<file path="src/rtl/prog_loader_pkg.sv">
// prog_loader_pkg: loader FSM states and memory geometry shared with the CPU core.
package prog_loader_pkg;
    localparam int MEM_DEPTH = 32;
    localparam int MEM_AW    = 5;
    localparam int MEM_DW    = 8;

    typedef enum logic [2:0] {IDLE, LEN, DATA, CSUM, DONE, ERR} state_e;
endpackage

</file>
<file path="src/rtl/prog_loader_csum.sv">
// prog_loader_csum: running XOR of payload bytes with clear, enable and compare.
module prog_loader_csum
    import prog_loader_pkg::*;
#(
    parameter int DW = MEM_DW
) (
    input  logic          clk,
    input  logic          rst_n,
    input  logic          clr,
    input  logic          en,
    input  logic [DW-1:0] din,
    input  logic [DW-1:0] cmp,
    output logic          match
);
    logic [DW-1:0] acc_q;

    always_ff @(posedge clk or posedge rst_n) begin
        if (rst_n)    acc_q <= '0;
        else if (clr) acc_q <= '0;
        else if (en)  acc_q <= acc_q ^ din;
    end

    assign match = acc_q == cmp;
endmodule

</file>
<file path="src/rtl/prog_loader.sv">
// prog_loader: framed byte-stream loader (length, payload, checksum) into CPU memory.
// Define PROG_CHECKSUM_EN to require and verify the trailing XOR checksum byte.
module prog_loader
    import prog_loader_pkg::*;
#(
    parameter int DEPTH     = MEM_DEPTH,
    parameter int AW        = MEM_AW,
    parameter int DW        = MEM_DW,
    parameter int BASE_ADDR = 0
) (
    input  logic          clk,
    input  logic          rst_n,
    input  logic          start,
    input  logic [DW-1:0] data_in,
    input  logic          data_valid,
    output logic          data_ready,
    output logic          mem_we,
    output logic [AW-1:0] mem_addr,
    output logic [DW-1:0] mem_wdata,
    output logic          cpu_hold,
    output logic          done,
    output logic          err,
    output logic [AW:0]   load_len
);
    state_e        state_q;
    logic [AW:0]   count_q, load_len_q;
    logic [AW-1:0] mem_addr_q;
    logic [DW-1:0] mem_wdata_q;
    logic          mem_we_q, cpu_hold_q, done_q, err_q;
    logic          xfer, last;

    // start masks ready so a pulse always wins over a coincident byte
    assign data_ready = (state_q == LEN || state_q == DATA || state_q == CSUM) && !start;
    assign xfer       = data_valid && data_ready;
    assign last       = (count_q + (AW+1)'(1)) == load_len_q;

`ifdef PROG_CHECKSUM_EN
    logic csum_ok;

    prog_loader_csum #(.DW(DW)) u_csum (
        .clk   (clk),
        .rst_n (rst_n),
        .clr   (start || (state_q == LEN && xfer)),
        .en    (state_q == DATA && xfer),
        .din   (data_in),
        .cmp   (data_in),
        .match (csum_ok)
    );
`endif

    always_ff @(posedge clk or posedge rst_n) begin
        if (rst_n) begin
            state_q     <= IDLE;
            count_q     <= '0;
            load_len_q  <= '0;
            mem_we_q    <= 1'b0;
            mem_addr_q  <= '0;
            mem_wdata_q <= '0;
            cpu_hold_q  <= 1'b1;
            done_q      <= 1'b0;
            err_q       <= 1'b0;
        end else begin
            mem_we_q <= 1'b0;
            if (start) begin
                state_q    <= LEN;
                count_q    <= '0;
                cpu_hold_q <= 1'b1;
                done_q     <= 1'b0;
                err_q      <= 1'b0;
            end else if (xfer) begin
                case (state_q)
                    LEN: begin
                        if (data_in == '0 || int'(data_in) > DEPTH) begin
                            state_q <= ERR;
                            err_q   <= 1'b1;
                        end else begin
                            state_q    <= DATA;
                            load_len_q <= (AW+1)'(data_in);
                            count_q    <= '0;
                        end
                    end
                    DATA: begin
                        mem_we_q    <= 1'b1;
                        mem_addr_q  <= AW'((BASE_ADDR + int'(count_q)) % DEPTH);
                        mem_wdata_q <= data_in;
                        count_q     <= count_q + (AW+1)'(1);
                        if (last) begin
`ifdef PROG_CHECKSUM_EN
                            state_q <= CSUM;
`else
                            state_q    <= DONE;
                            done_q     <= 1'b1;
                            cpu_hold_q <= 1'b0;
`endif
                        end
                    end
`ifdef PROG_CHECKSUM_EN
                    CSUM: begin
                        if (csum_ok) begin
                            state_q    <= DONE;
                            done_q     <= 1'b1;
                            cpu_hold_q <= 1'b0;
                        end else begin
                            state_q <= ERR;
                            err_q   <= 1'b1;
                        end
                    end
`endif
                    default: ;
                endcase
            end
        end
    end

    assign mem_we    = mem_we_q;
    assign mem_addr  = mem_addr_q;
    assign mem_wdata = mem_wdata_q;
    assign cpu_hold  = cpu_hold_q;
    assign done      = done_q;
    assign err       = err_q;
    assign load_len  = load_len_q;
endmodule

</file>
<file path="config.mk">
export PLATFORM = ihp-sg13g2
export DESIGN_NAME = prog_loader
export DESIGN_NICKNAME = d
export VERILOG_FILES = /design/src/rtl/prog_loader_pkg.sv /design/src/rtl/prog_loader_csum.sv /design/src/rtl/prog_loader.sv
export SDC_FILE = /design/constraint.sdc
export NUM_CORES = 1
export LEC_CHECK = 0
export BUFFER_PORTS_ARGS = -buffer_cell sg13g2_buf_2
export CORE_MARGIN = 20
export CORE_UTILIZATION = 40
export CTS_BUF_LIST = sg13g2_buf_8
export CTS_CLUSTER_SIZE = 8
export DETAILED_ROUTE_END_ITERATION = 8
export PLACE_DENSITY = 0.61
export SYNTH_ARGS = -nofsm -noshare
export SYNTH_HDL_FRONTEND = slang
export SYNTH_HIERARCHICAL = 1
export SYNTH_SLANG_ARGS = --single-unit
</file>
<file path="constraint.sdc">
create_clock -name clk -period 3.1 [get_ports clk]
set_clock_uncertainty 0.1 [all_clocks]
set_input_delay 0.465 -clock clk [delete_from_list [all_inputs] [get_ports clk]]
set_output_delay 0.465 -clock clk [all_outputs]
set_load 0.02 [all_outputs]
</file>
; Word-level counts from Yosys, hierarchy flattened
; Cells that the tools add are included.
[word_totals]
reg_bits = 32
wordCells = 62
output_inout_bits = 24
in_bits = 12
[classes]
n_eq_ne = 6
reduce_logical = 19
magnitude_cmp = 1
n_addsub = 1
bitwise = 2
muxes = 24
[op_table]
columns = operator, n
row1 = $mux 6, 3
row2 = $mux 1, 15
row3 = $reduce_and 3->1, 5
row4 = $mux 3, 4
row5 = $pmux 6 s2, 1
row6 = $reduce_bool 2->1, 5
row7 = $gt 8x6->1 const B, 1
row8 = $logic_not 8->1, 1
row9 = $add 6x1->6 const B, 1
row10 = $eq 3x2->1 const B, 2
row11 = $eq 6x6->1, 1
row12 = $ne 3x3->1 const B, 2
row13 = $pmux 3 s2, 1
row14 = $reduce_and 4->1, 1
row15 = $eq 3x1->1 const B, 1
row16 = $logic_or 1x1->1, 3
row17 = $reduce_bool 3->1, 1
row18 = $logic_and 1x1->1, 2
row19 = $not 1->1, 2
row20 = $logic_not 1->1, 1

; Longest topological paths before layout
; Gate-level depths: netlist (run 1).
[logic_depth]
word_depth = 7
mapped_depth = 7
depth_no_buf = 6

; Worst setup path after synthesis (run 1)
; Ideal clock, no wire load.
[synth_path]
path_type = input to register
start = in data_in[0]
end = reg load_len_q[4], in the netlist load_len[4]
stages = 6
n_path_buf = 1
required_time_ns = 2.882
t_arrival_ns = 1.242
slack_ns = 1.640
path_cell_list = nor4_2 > nor2b_2 > mux2_2 > and2_1 > buf_8 > mux2_1
[synth_between]
elab_chain_len = 4
word_cells_on_any_way = 5
[synth_lines]
columns = item, line
row1 = from (decl), prog_loader.sv:14  ; input logic [DW-1:0] data_in,
row2 = $gt 8x6->1 or $logic_not 8->1 (tied branches), prog_loader.sv:73  ; if (data_in == '0 || int'(data_in) > DEPTH) begin
row3 = $logic_or 1x1->1 *, prog_loader.sv:73
row4 = $not 1->1 (no line) *, -
row5 = $reduce_and 4->1 (no line) *, -
row6 = to (signal assigned), prog_loader.sv:78  ; load_len_q <= (AW+1)'(data_in);
row7 = to (decl), prog_loader.sv:26  ; logic [AW:0] count_q, load_len_q;
; Mark *: on every way between the ends. The rest lies on a longest branch, timed or not.
; A chain may end at the register's enable or synchronous reset.

; Worst setup path in the final report (run 1)
[layout_path]
start = in start
end = reg mem_wdata_q[0], in the netlist mem_wdata[0]
[layout_between]
elab_chain_len = 4
word_cells_on_any_way = 5
[layout_lines]
columns = item, line
row1 = from (decl), prog_loader.sv:13  ; input logic start,
row2 = $logic_not 1->1, prog_loader.sv:33  ; assign data_ready = (state_q == LEN || state_q == DATA || state_q == CSUM) && !start;
row3 = $logic_and 1x1->1, prog_loader.sv:33
row4 = $logic_and 1x1->1, prog_loader.sv:34  ; assign xfer = data_valid && data_ready;
row5 = $reduce_and 3->1 (no line) *, -
row6 = to (signal assigned), prog_loader.sv:85  ; mem_wdata_q <= data_in;
row7 = to (decl), prog_loader.sv:28  ; logic [DW-1:0] mem_wdata_q;
; Marks and branches as above.

==> out/results.tsv, run 1 <==
stage	metric	value	unit
setup_path	crit_chain	buf_2, nor2_1, nand3_1, inv_2, buf_1, mux2_2	
cts	numCtsBuffers	9	
yosys	ys_top_cells_by_area	dfrbpq_1 53%, mux2_1 12%, xor2_1 3.0%	
floorplanning	die-width	126	um
cts	clk_latency	0.17	ns
yosys	ys.flop_type	dfrbpq_1	
timing	max_freq	636	MHz
setup_path	crit_family	simple AND/OR/NAND/NOR gates	
cts	clk_pin_slew	0.02	ns
yosys	post_synth_num_cell_types	30	
cts	htree_levels	3	
cts	cts_buffer_depth	2	
floorplanning	taps	0	
pwr	p_clk_frac	0.313	
detailed_routing	drc_errors	0	
pwr	swShare	0.175	
detailed_routing	postRouteAntennaNets	0	
cts	cts_resized	0	
setup_path	rr_worst_depth	5	
detailed_routing	finalWirelength	5.37	mm
floorplanning	ios	36	
setup_path	crit_cells	6	
yosys	seq_area_frac_synth	0.533	
floorplanning	dieArea	15800	um2
pwr	ir_worst_vdd	3.55	mV
floorplanning	rows	21	
timing	rsz0062_at_grt	no	
min_path	min_delay_path_depth	2	
grt	grt_pass1_vias	1251	
final_layout	n_antenna_cell	0	
timing	max-slew-margin-rel	0.840	
setup_path	critPathKind	primary input to flip-flop	
placed_design	portBuffers	35	
pwr	power_density	300	nW/um2
floorplanning	initial_utilization	0.433	
cts	cts_tree	built	
yosys	synth_nets	159	
setup_path	worst_ep_arrival_time	1.52	ns
timing	period_needed	1.57	ns
setup_path	path_max_fanout	8	
setup_path	critical_path_buf_inv_count	3	
detailed_routing	first_pass_iters	4	
cts	cts_root_buf	buf_8	
pwr	power_switching	0.180	mW
cts	cts.sinks	32	
outcome	status	complete, no violations	
grt	grt_max_degree	9	
timing	hold_slack	0.179	ns
yosys	syn_area	2940	um2
timing	setup_violations	0	
placed_design	dp_cells	184	
detailed_routing	wl_per_cell	27.8	um
timing	final.setup.tns	0	ns
yosys	synth_top_cell_by_area	dfrbpq_1	
final_layout	area_growth	16.7	%
final_layout	layoutNonFillerInstCount	193	
detailed_routing	vias_per_cell	6.13	
setup_path	critical_path.startpoint_type	primary input	
placed_design	place_hpwl	4.28	mm
setup_path	crit_slowest_cell	nand3_1	
floorplanning	coreArea	6780	um2
run	maxCapViolCount	0	
placed_design	gp_congestion	0.514	
timing	drv_fanout	0	
timing	slew_violations	0	
setup_path	cp.required	3.05	ns
yosys	yosysMostFrequentCell	dfrbpq_1	
final_layout	drive_above_1_share	0.280	
cts	postCtsHoldBufs	0	
min_path	hp-class	flip-flop to flip-flop	
yosys	ys_ff_latch	32	
yosys	synth_warnings	3	
pwr	p_comb_frac	0.099	
detailed_routing	drt_iter0_markers	53	
yosys	synth_top_cells_by_count	32 x dfrbpq_1, 19 x mux2_1, 8 x inv_1, 8 x nand2_1	
timing	period_share	0.507	
cts	cts_setup_buffers	0	
yosys	netlist_instances	147	
grt	grt_pass1_wl	8.24	mm
yosys	avgSynthCellArea	20.0	um2
pwr	p_int	0.850	mW
setup_path	cpPeakStageDelay	0.31	ns
pwr	p_seq_frac	0.588	
grt	antenna_found_initial	0	
setup_path	critPathCaptureType	flip-flop	
grt	overflow	0	
floorplanning	die_y	126	um
timing	tightest_slew	0.402	ns
detailed_routing	num_vias	1184	
timing	hold_viol_final	0	
final_layout	nets	207	
yosys	yosys.area.top_type_share	0.533	
pwr	leakage	228	nW
grt	grt_usage	0.0494	
==> layer usage <==
metal | track usage | vias up | wire length [um]
Metal1 | - | 632 | -
Metal3 | 0.0770 | 32 | 2360
Metal4 | 0.00388 | 2 | 249
Metal2 | 0.123 | 518 | 2760
Metal5 | 0 | - | 1
==> worst paths after layout <==
| check | end | slack, ns | startpoint |
|---|---|---|---|
| worst min register to register | mem_addr[4] | 0.18 | mem_addr[4] |
| worst max-delay path | mem_wdata[0] | 1.53 | start |
| min in group asynchronous | mem_wdata[3] | 0.50 | rst_n |
| max in group asynchronous | cpu_hold | 1.87 | rst_n |
| worst max register to register | state_q[2] | 1.57 | count_q[1] |
| worst min-delay path | mem_addr[4] | 0.18 | mem_addr[4] |
==> layout make-up <==
class | count | area, um2
clock buffers | 9 | 212
repair buffers | 42 | 368
inverters | 9 | 50.8
flip-flops and latches | 32 | 1570
fillers | 393 | 3350
multi-input cells | 101 | 1230
==> cell usage in the layout, fill, tap and decap left out, types with 3 or more instances in the layout <==
cell	Yosys	final
buf_2	2	35
dfrbpq_1	32	32
mux2_1	19	19
buf_8	3	9
inv_1	8	8
nand2_1	8	8
nor2b_1	7	7
nand3_1	7	7
o21ai_1	7	7
buf_1	0	7
and2_1	6	6
xor2_1	6	6
nor2_1	5	5
a21o_1	5	5
nand2b_1	3	3
nor4_1	3	3
mux2_2	3	3
a21oi_1	3	3
nor3_1	3	3
==> sequential cells by signal (all words and copies together), names as in the netlist <==
name,cells
err,1
mem_addr,5
count_q,6
mem_we,1
cpu_hold,1
load_len,6
state_q,3
mem_wdata,8
done,1
==> worst reg2reg max path, delay by kind of cell, from the launching register on <==
family	cells	stage delay, ns
xor gates and xnor gates	1	0.18
AOI/OAI and AO/OA	2	0.28
DFF	1	0.25
and+or+nand+nor	2	0.58
==> kinds of logic after synthesis <==
group           after synthesis  synth area share
simple gates                 53             0.176
flops                        32             0.533
mux                          22             0.138
compound gates               18            0.0660
buf+inv                      14            0.0475
xor+xnor                      8            0.0395
==> power groups by stage <==
stage                     registers [mW]  clock network (mW)  logic, mW
final                              0.606               0.322      0.102
after global routing               0.609               0.345      0.113
after CTS                          0.607               0.330      0.104
after detailed placement           0.611                   0      0.104
after global placement             0.611                   0      0.101
after floorplan                    0.619                   0     0.0568
==> through the flow <==
step	power [mW]	setup slack, ns	area, um2	utilization
6_report	1.03	1.53	3430	0.506
5_1_grt	1.07	1.37	3430	0.506
4_1_cts	1.04	1.52	3430	0.506
3_5_place_dp	0.715	1.33	3220	0.475
3_3_place_gp	0.712	1.40	3220	0.475
2_1_floorplan	0.675	1.64	2940	-
(Power assumes the default switching activity.)
==> run 2, diff against run 1 <==
--- a/config.mk
+++ b/config.mk
@@ -11,7 +11,7 @@
 export CTS_BUF_LIST = sg13g2_buf_8
 export CTS_CLUSTER_SIZE = 8
 export DETAILED_ROUTE_END_ITERATION = 8
-export PLACE_DENSITY = 0.61
+export PLACE_DENSITY = 0.63
 export SYNTH_ARGS = -nofsm -noshare
 export SYNTH_HDL_FRONTEND = slang
 export SYNTH_HIERARCHICAL = 1
==> constraint.sdc (replaced) <==
create_clock -name clk -period 1.35 [get_ports clk]
set_clock_uncertainty 0.1 [all_clocks]
set_input_delay 0.2025 -clock clk [delete_from_list [all_inputs] [get_ports clk]]
set_output_delay 0.2025 -clock clk [all_outputs]
set_load 0.02 [all_outputs]
==> out/results.tsv, run 2 (synthesis gave the netlist of run 1 again) <==
stage	metric	value	unit
detailed_routing	metal2_length	2.96	mm
timing	slew_violations	0	
cts	clk_latency	0.17	ns
pwr	leakage	220	nW
detailed_routing	wl_metal3	2.64	mm
floorplanning	die_y	126	um
pwr	ir_worst_vdd	6.01	mV
detailed_routing	postRouteAntennaNets	0	
grt	grt_pass1_wl	8.86	mm
timing	fin_ws	0.0902	ns
pwr	power_density	667	nW/um2
setup_path	cp.required	1.28	ns
cts	cts_buffer_depth	2	
final_layout	final_cell_mix	38 x buf_2, 30 x dfrbpq_1, 19 x mux2_1	
timing	hold_slack	0.0893	ns
final_layout	area_growth	21.6	%
setup_path	crit_path_frequent_cell	a221oi_1	
grt	grt_pass1_vias	1329	
min_path	hp-class	primary input to flip-flop	
floorplanning	rows	21	
cts	clk_pin_slew	0.03	ns
placed_design	dp_slack	-0.0507	ns
setup_path	critical_path.startpoint_type	flip-flop	
setup_path	crit_family	simple AND/OR/NAND/NOR gates	
setup_path	critPathCaptureType	flip-flop	
grt	use_metal4	0	
setup_path	critical_path_buf_inv_count	1	
cts	postCtsHoldBufs	0	
grt	grtUsagemetal2	0.128	
floorplanning	initial_utilization	0.433	
cts	cts_root_buf	buf_8	
cts	cts_tree	built	
grt	overflow	0	
timing	rsz0062_at_grt	no	
timing	period_needed	1.26	ns
floorplanning	taps	0	
detailed_routing	finalWirelength	5.71	mm
final_layout	nets	218	
run	maxCapViolCount	0	
grt	antenna_found_initial	0	
timing	period_share	0.933	
final_layout	final_util	0.527	
final_layout	layout_commonest_cell	buf_2	
floorplanning	die-width	126	um
setup_path	critPathKind	flip-flop to flip-flop	
setup_path	worst_ep_arrival_time	1.19	ns
timing	max_freq	794	MHz
placed_design	place_hpwl	4.36	mm
final_layout	largest_register_ffs	8	
detailed_routing	metal4_length	114	um
floorplanning	ios	36	
placed_design	gp_congestion	0.522	
detailed_routing	drt_iter0_markers	59	
final_layout	n_antenna_cell	0	
setup_path	cpPeakStageDelay	0.24	ns
floorplanning	coreArea	6780	um2
timing	hold_viol_final	0	
final_layout	drive_above_1_share	0.324	
cts	numCtsBuffers	9	
cts	htree_levels	3	
setup_path	crit_chain	nand4_1, buf_2, nor4_2, a221oi_1, or3_1, a221oi_1	
detailed_routing	wl_per_cell	28.0	um
grt	grt_usage	0.0526	
detailed_routing	drc_errors	0	
timing	max-slew-margin-rel	0.905	
grt	grt_max_degree	9	
outcome	status	complete, no violations	
timing	tightest_slew	0.239	ns
floorplanning	dieArea	15800	um2
grt	grt_busiest_layer	Metal2	
setup_path	path_max_fanout	7	
detailed_routing	first_pass_iters	4	
setup_path	crit_slowest_cell	dfrbpq_1	
placed_design	portBuffers	35	
setup_path	r2r_slack	0.09	ns
grt	metal3_usage	0.0869	
detailed_routing	vias_per_cell	5.99	
timing	drv_fanout	0	
detailed_routing	num_vias	1222	
cts	cts.sinks	32	
timing	setup_violations	0	
-- run 2: layout make-up --
type / count / area, um2
Clock buffer: 9 / 212
Fill cell: 391 / 3210
Inverter: 9 / 50.8
Multi-Input combinational cell: 101 / 1260
Sequential cell: 32 / 1570
Timing Repair Buffer: 53 / 477
-- run 2: power by group --
| group | internal (mW) | switching [mW] |
|---|---|---|
| clock network | 0.487 | 0.256 |
| logic | 0.114 | 0.130 |
| registers | 1.36 | 0.0408 |
-- run 2: final timing paths --
check                      cells after the start        from          end
hold reg to reg                                2         err          err
min in group asynchronous                      2       rst_n  load_len[4]
setup / recovery                               6  count_q[1]   state_q[2]
setup reg to reg                               6  count_q[1]   state_q[2]
max in group asynchronous                      3       rst_n   count_q[3]
hold / removal                                 2       start          err
-- run 2: layer usage --
| metal | part of all wire | vias up |
|---|---|---|
| Metal2 | 0.52 | 552 |
| Metal4 | 0.020 | 0 |
| Metal5 | 0 | - |
| Metal1 | - | 654 |
| Metal3 | 0.46 | 16 |
-- run 2: metrics by stage --
step / power [mW] / area [um2] / TNS (ns) / cells
2_1_floorplan: 1.55 / 2940 / 0 / 147
3_3_place_gp: 1.64 / 3330 / 0 / 195
3_5_place_dp: 1.65 / 3330 / -0.281 / 195
4_1_cts: 2.40 / 3540 / 0 / 204
5_1_grt: 2.47 / 3570 / 0 / 204
6_report: 2.38 / 3570 / 0 / 204
-- run 2: repair_timing --
item                       4_1_cts  5_1_grt
resized for setup                0        8
setup buffers                    0        0
setup endpoints to repair        0       12
==> run 3, diff against run 2 <==
--- a/config.mk
+++ b/config.mk
@@ -6,6 +6,7 @@
 export NUM_CORES = 1
 export LEC_CHECK = 0
 export BUFFER_PORTS_ARGS = -buffer_cell sg13g2_buf_2
+export CORE_ASPECT_RATIO = 1.1
 export CORE_MARGIN = 20
 export CORE_UTILIZATION = 40
 export CTS_BUF_LIST = sg13g2_buf_8
==> out/results.tsv, run 3 (synthesis gave the netlist of run 1 again) <==
stage	metric	value	unit
detailed_routing	num_vias	1249	
setup_path	cp.required	1.30	ns
detailed_routing	drc_errors	0	
setup_path	critical_path_buf_inv_count	0	
run	maxCapViolCount	0	
timing	hold_slack	0.0877	ns
final_layout	layout_commonest_cell	buf_2	
grt	overflow	0	
detailed_routing	vias_per_cell	6.00	
timing	drv_fanout	0	
setup_path	crit_family	simple AND/OR/NAND/NOR gates	
cts	cts_buffer_depth	2	
floorplanning	dieArea	15800	um2
detailed_routing	first_pass_iters	4	
timing	hold_viol_final	0	
cts	clk_pin_slew	0.02	ns
final_layout	final_cell_mix	37 x buf_2, 30 x dfrbpq_1, 19 x mux2_1	
final_layout	nets	222	
pwr	power_density	659	nW/um2
floorplanning	rows	23	
final_layout	area_growth	23.3	%
final_layout	register_area	1570	um2
setup_path	rr_worst_depth	5	
placed_design	place_hpwl	4.33	mm
setup_path	cpPeakStageDelay	0.20	ns
timing	period_needed	1.29	ns
final_layout	fillers	412	
floorplanning	taps	0	
timing	max-slew-margin-rel	0.901	
timing	setup_violations	0	
setup_path	critical_path.startpoint_type	flip-flop	
cts	cts_root_buf	buf_8	
final_layout	n_antenna_cell	0	
placed_design	gp_congestion	0.523	
setup_path	critPathKind	flip-flop to flip-flop	
pwr	power.total	2.39	mW
setup_path	regToRegStartpoint	state_q[2]	
grt	grt_max_degree	9	
final_layout	layoutNonFillerInstCount	208	
grt	grt_pass1_wl	8.62	mm
cts	clk_latency	0.17	ns
detailed_routing	postRouteAntennaNets	0	
detailed_routing	finalWirelength	5.53	mm
setup_path	crit_chain	nand2b_1, nor4_1, mux2_2, and2_2, mux2_1	
timing	max_freq	774	MHz
cts	numCtsBuffers	9	
cts	cts_tree	built	
detailed_routing	drt_iter0_markers	92	
setup_path	r2r-end	load_len[5]	
timing	fin_ws	0.0582	ns
timing	period_share	0.957	
setup_path	path_max_fanout	6	
floorplanning	ios	36	
grt	grt_pass1_vias	1305	
timing	tightest_slew	0.249	ns
placed_design	dp_cells	196	
setup_path	crit_cells	5	
outcome	status	complete, no violations	
floorplanning	die-width	122	um
final_layout	final_util	0.514	
grt	antenna_found_initial	0	
cts	postCtsHoldBufs	0	
placed_design	dp_slack	-0.0228	ns
grt	grt_usage	0.0511	
setup_path	critPathCaptureType	flip-flop	
timing	final.setup.tns	0	ns
floorplanning	die_y	130	um
timing	slew_violations	0	
detailed_routing	wl_per_cell	26.6	um
final_layout	multi_input_area	1240	um2
setup_path	worstSetupEndpoint	load_len[5]	
setup_path	worst_ep_arrival_time	1.24	ns
final_layout	largest_register_ffs	8	
cts	htree_levels	3	
final_layout	drive_above_1_share	0.313	
timing	rsz0062_at_grt	no	
pwr	ir_worst_vdd	4.55	mV
final_layout	final_area	3630	um2
pwr	leakage	234	nW
placed_design	post_dp_cell_area	3380	um2
placed_design	portBuffers	35	
floorplanning	coreArea	7050	um2
cts	cts.sinks	32	
setup_path	r2r_slack	0.06	ns
min_path	hp-class	primary input to flip-flop	
setup_path	crit_slowest_cell	dfrbpq_1	
floorplanning	initial_utilization	0.417	
setup_path	worstSetupStartpoint	state_q[2]	
==> run 3: cell count changes in the layout (fill, tap and decap cells not counted) <==
cell,before,now
buf_2,38,37
nor4_2,4,2
nor4_1,1,3
nor2b_2,3,2
buf_8,10,13
nor2b_1,5,6
buf_1,13,15
==> run 3: how the worst min path moves through the flow <==
| stage | from | endpoint | slack (ns) | cells past startpoint |
|---|---|---|---|---|
| floorplan | start | err | 0.16 | 1 |
| global placement | mem_addr[4] | mem_addr[4] | 0.18 | 2 |
| detailed placement | mem_addr[4] | mem_addr[4] | 0.18 | 2 |
| CTS | start | err | 0.08 | 2 |
| global route | start | err | 0.09 | 2 |
| finish | start | err | 0.09 | 2 |
==> run 3: final cells by class <==
cell class,count,share of cell area
Sequential cell,32,0.433
Multi-Input combinational cell,101,0.341
Timing Repair Buffer,57,0.153
Clock buffer,9,0.0586
Inverter,9,0.0140
==> run 3: report_power, final <==
group | total [mW] | switching (mW) | internal [mW]
combinational | 0.249 | 0.130 | 0.119
sequential | 1.40 | 0.0421 | 1.36
clock | 0.741 | 0.253 | 0.487
total | 2.39 | 0.425 | 1.96
==> run 3: repair_timing <==
item,CTS,global route
setup endpoints to repair,0,7
gates resized for setup,0,4
setup buffers,0,3
==> run 3: per-layer routing <==
layer / up-vias / GRT usage / routed length, um
Metal5: - / 0 / 0
Metal4: 0 / 0 / 57
Metal3: 15 / 0.0820 / 2460
Metal2: 572 / 0.126 / 3010
Metal1: 662 / - / -
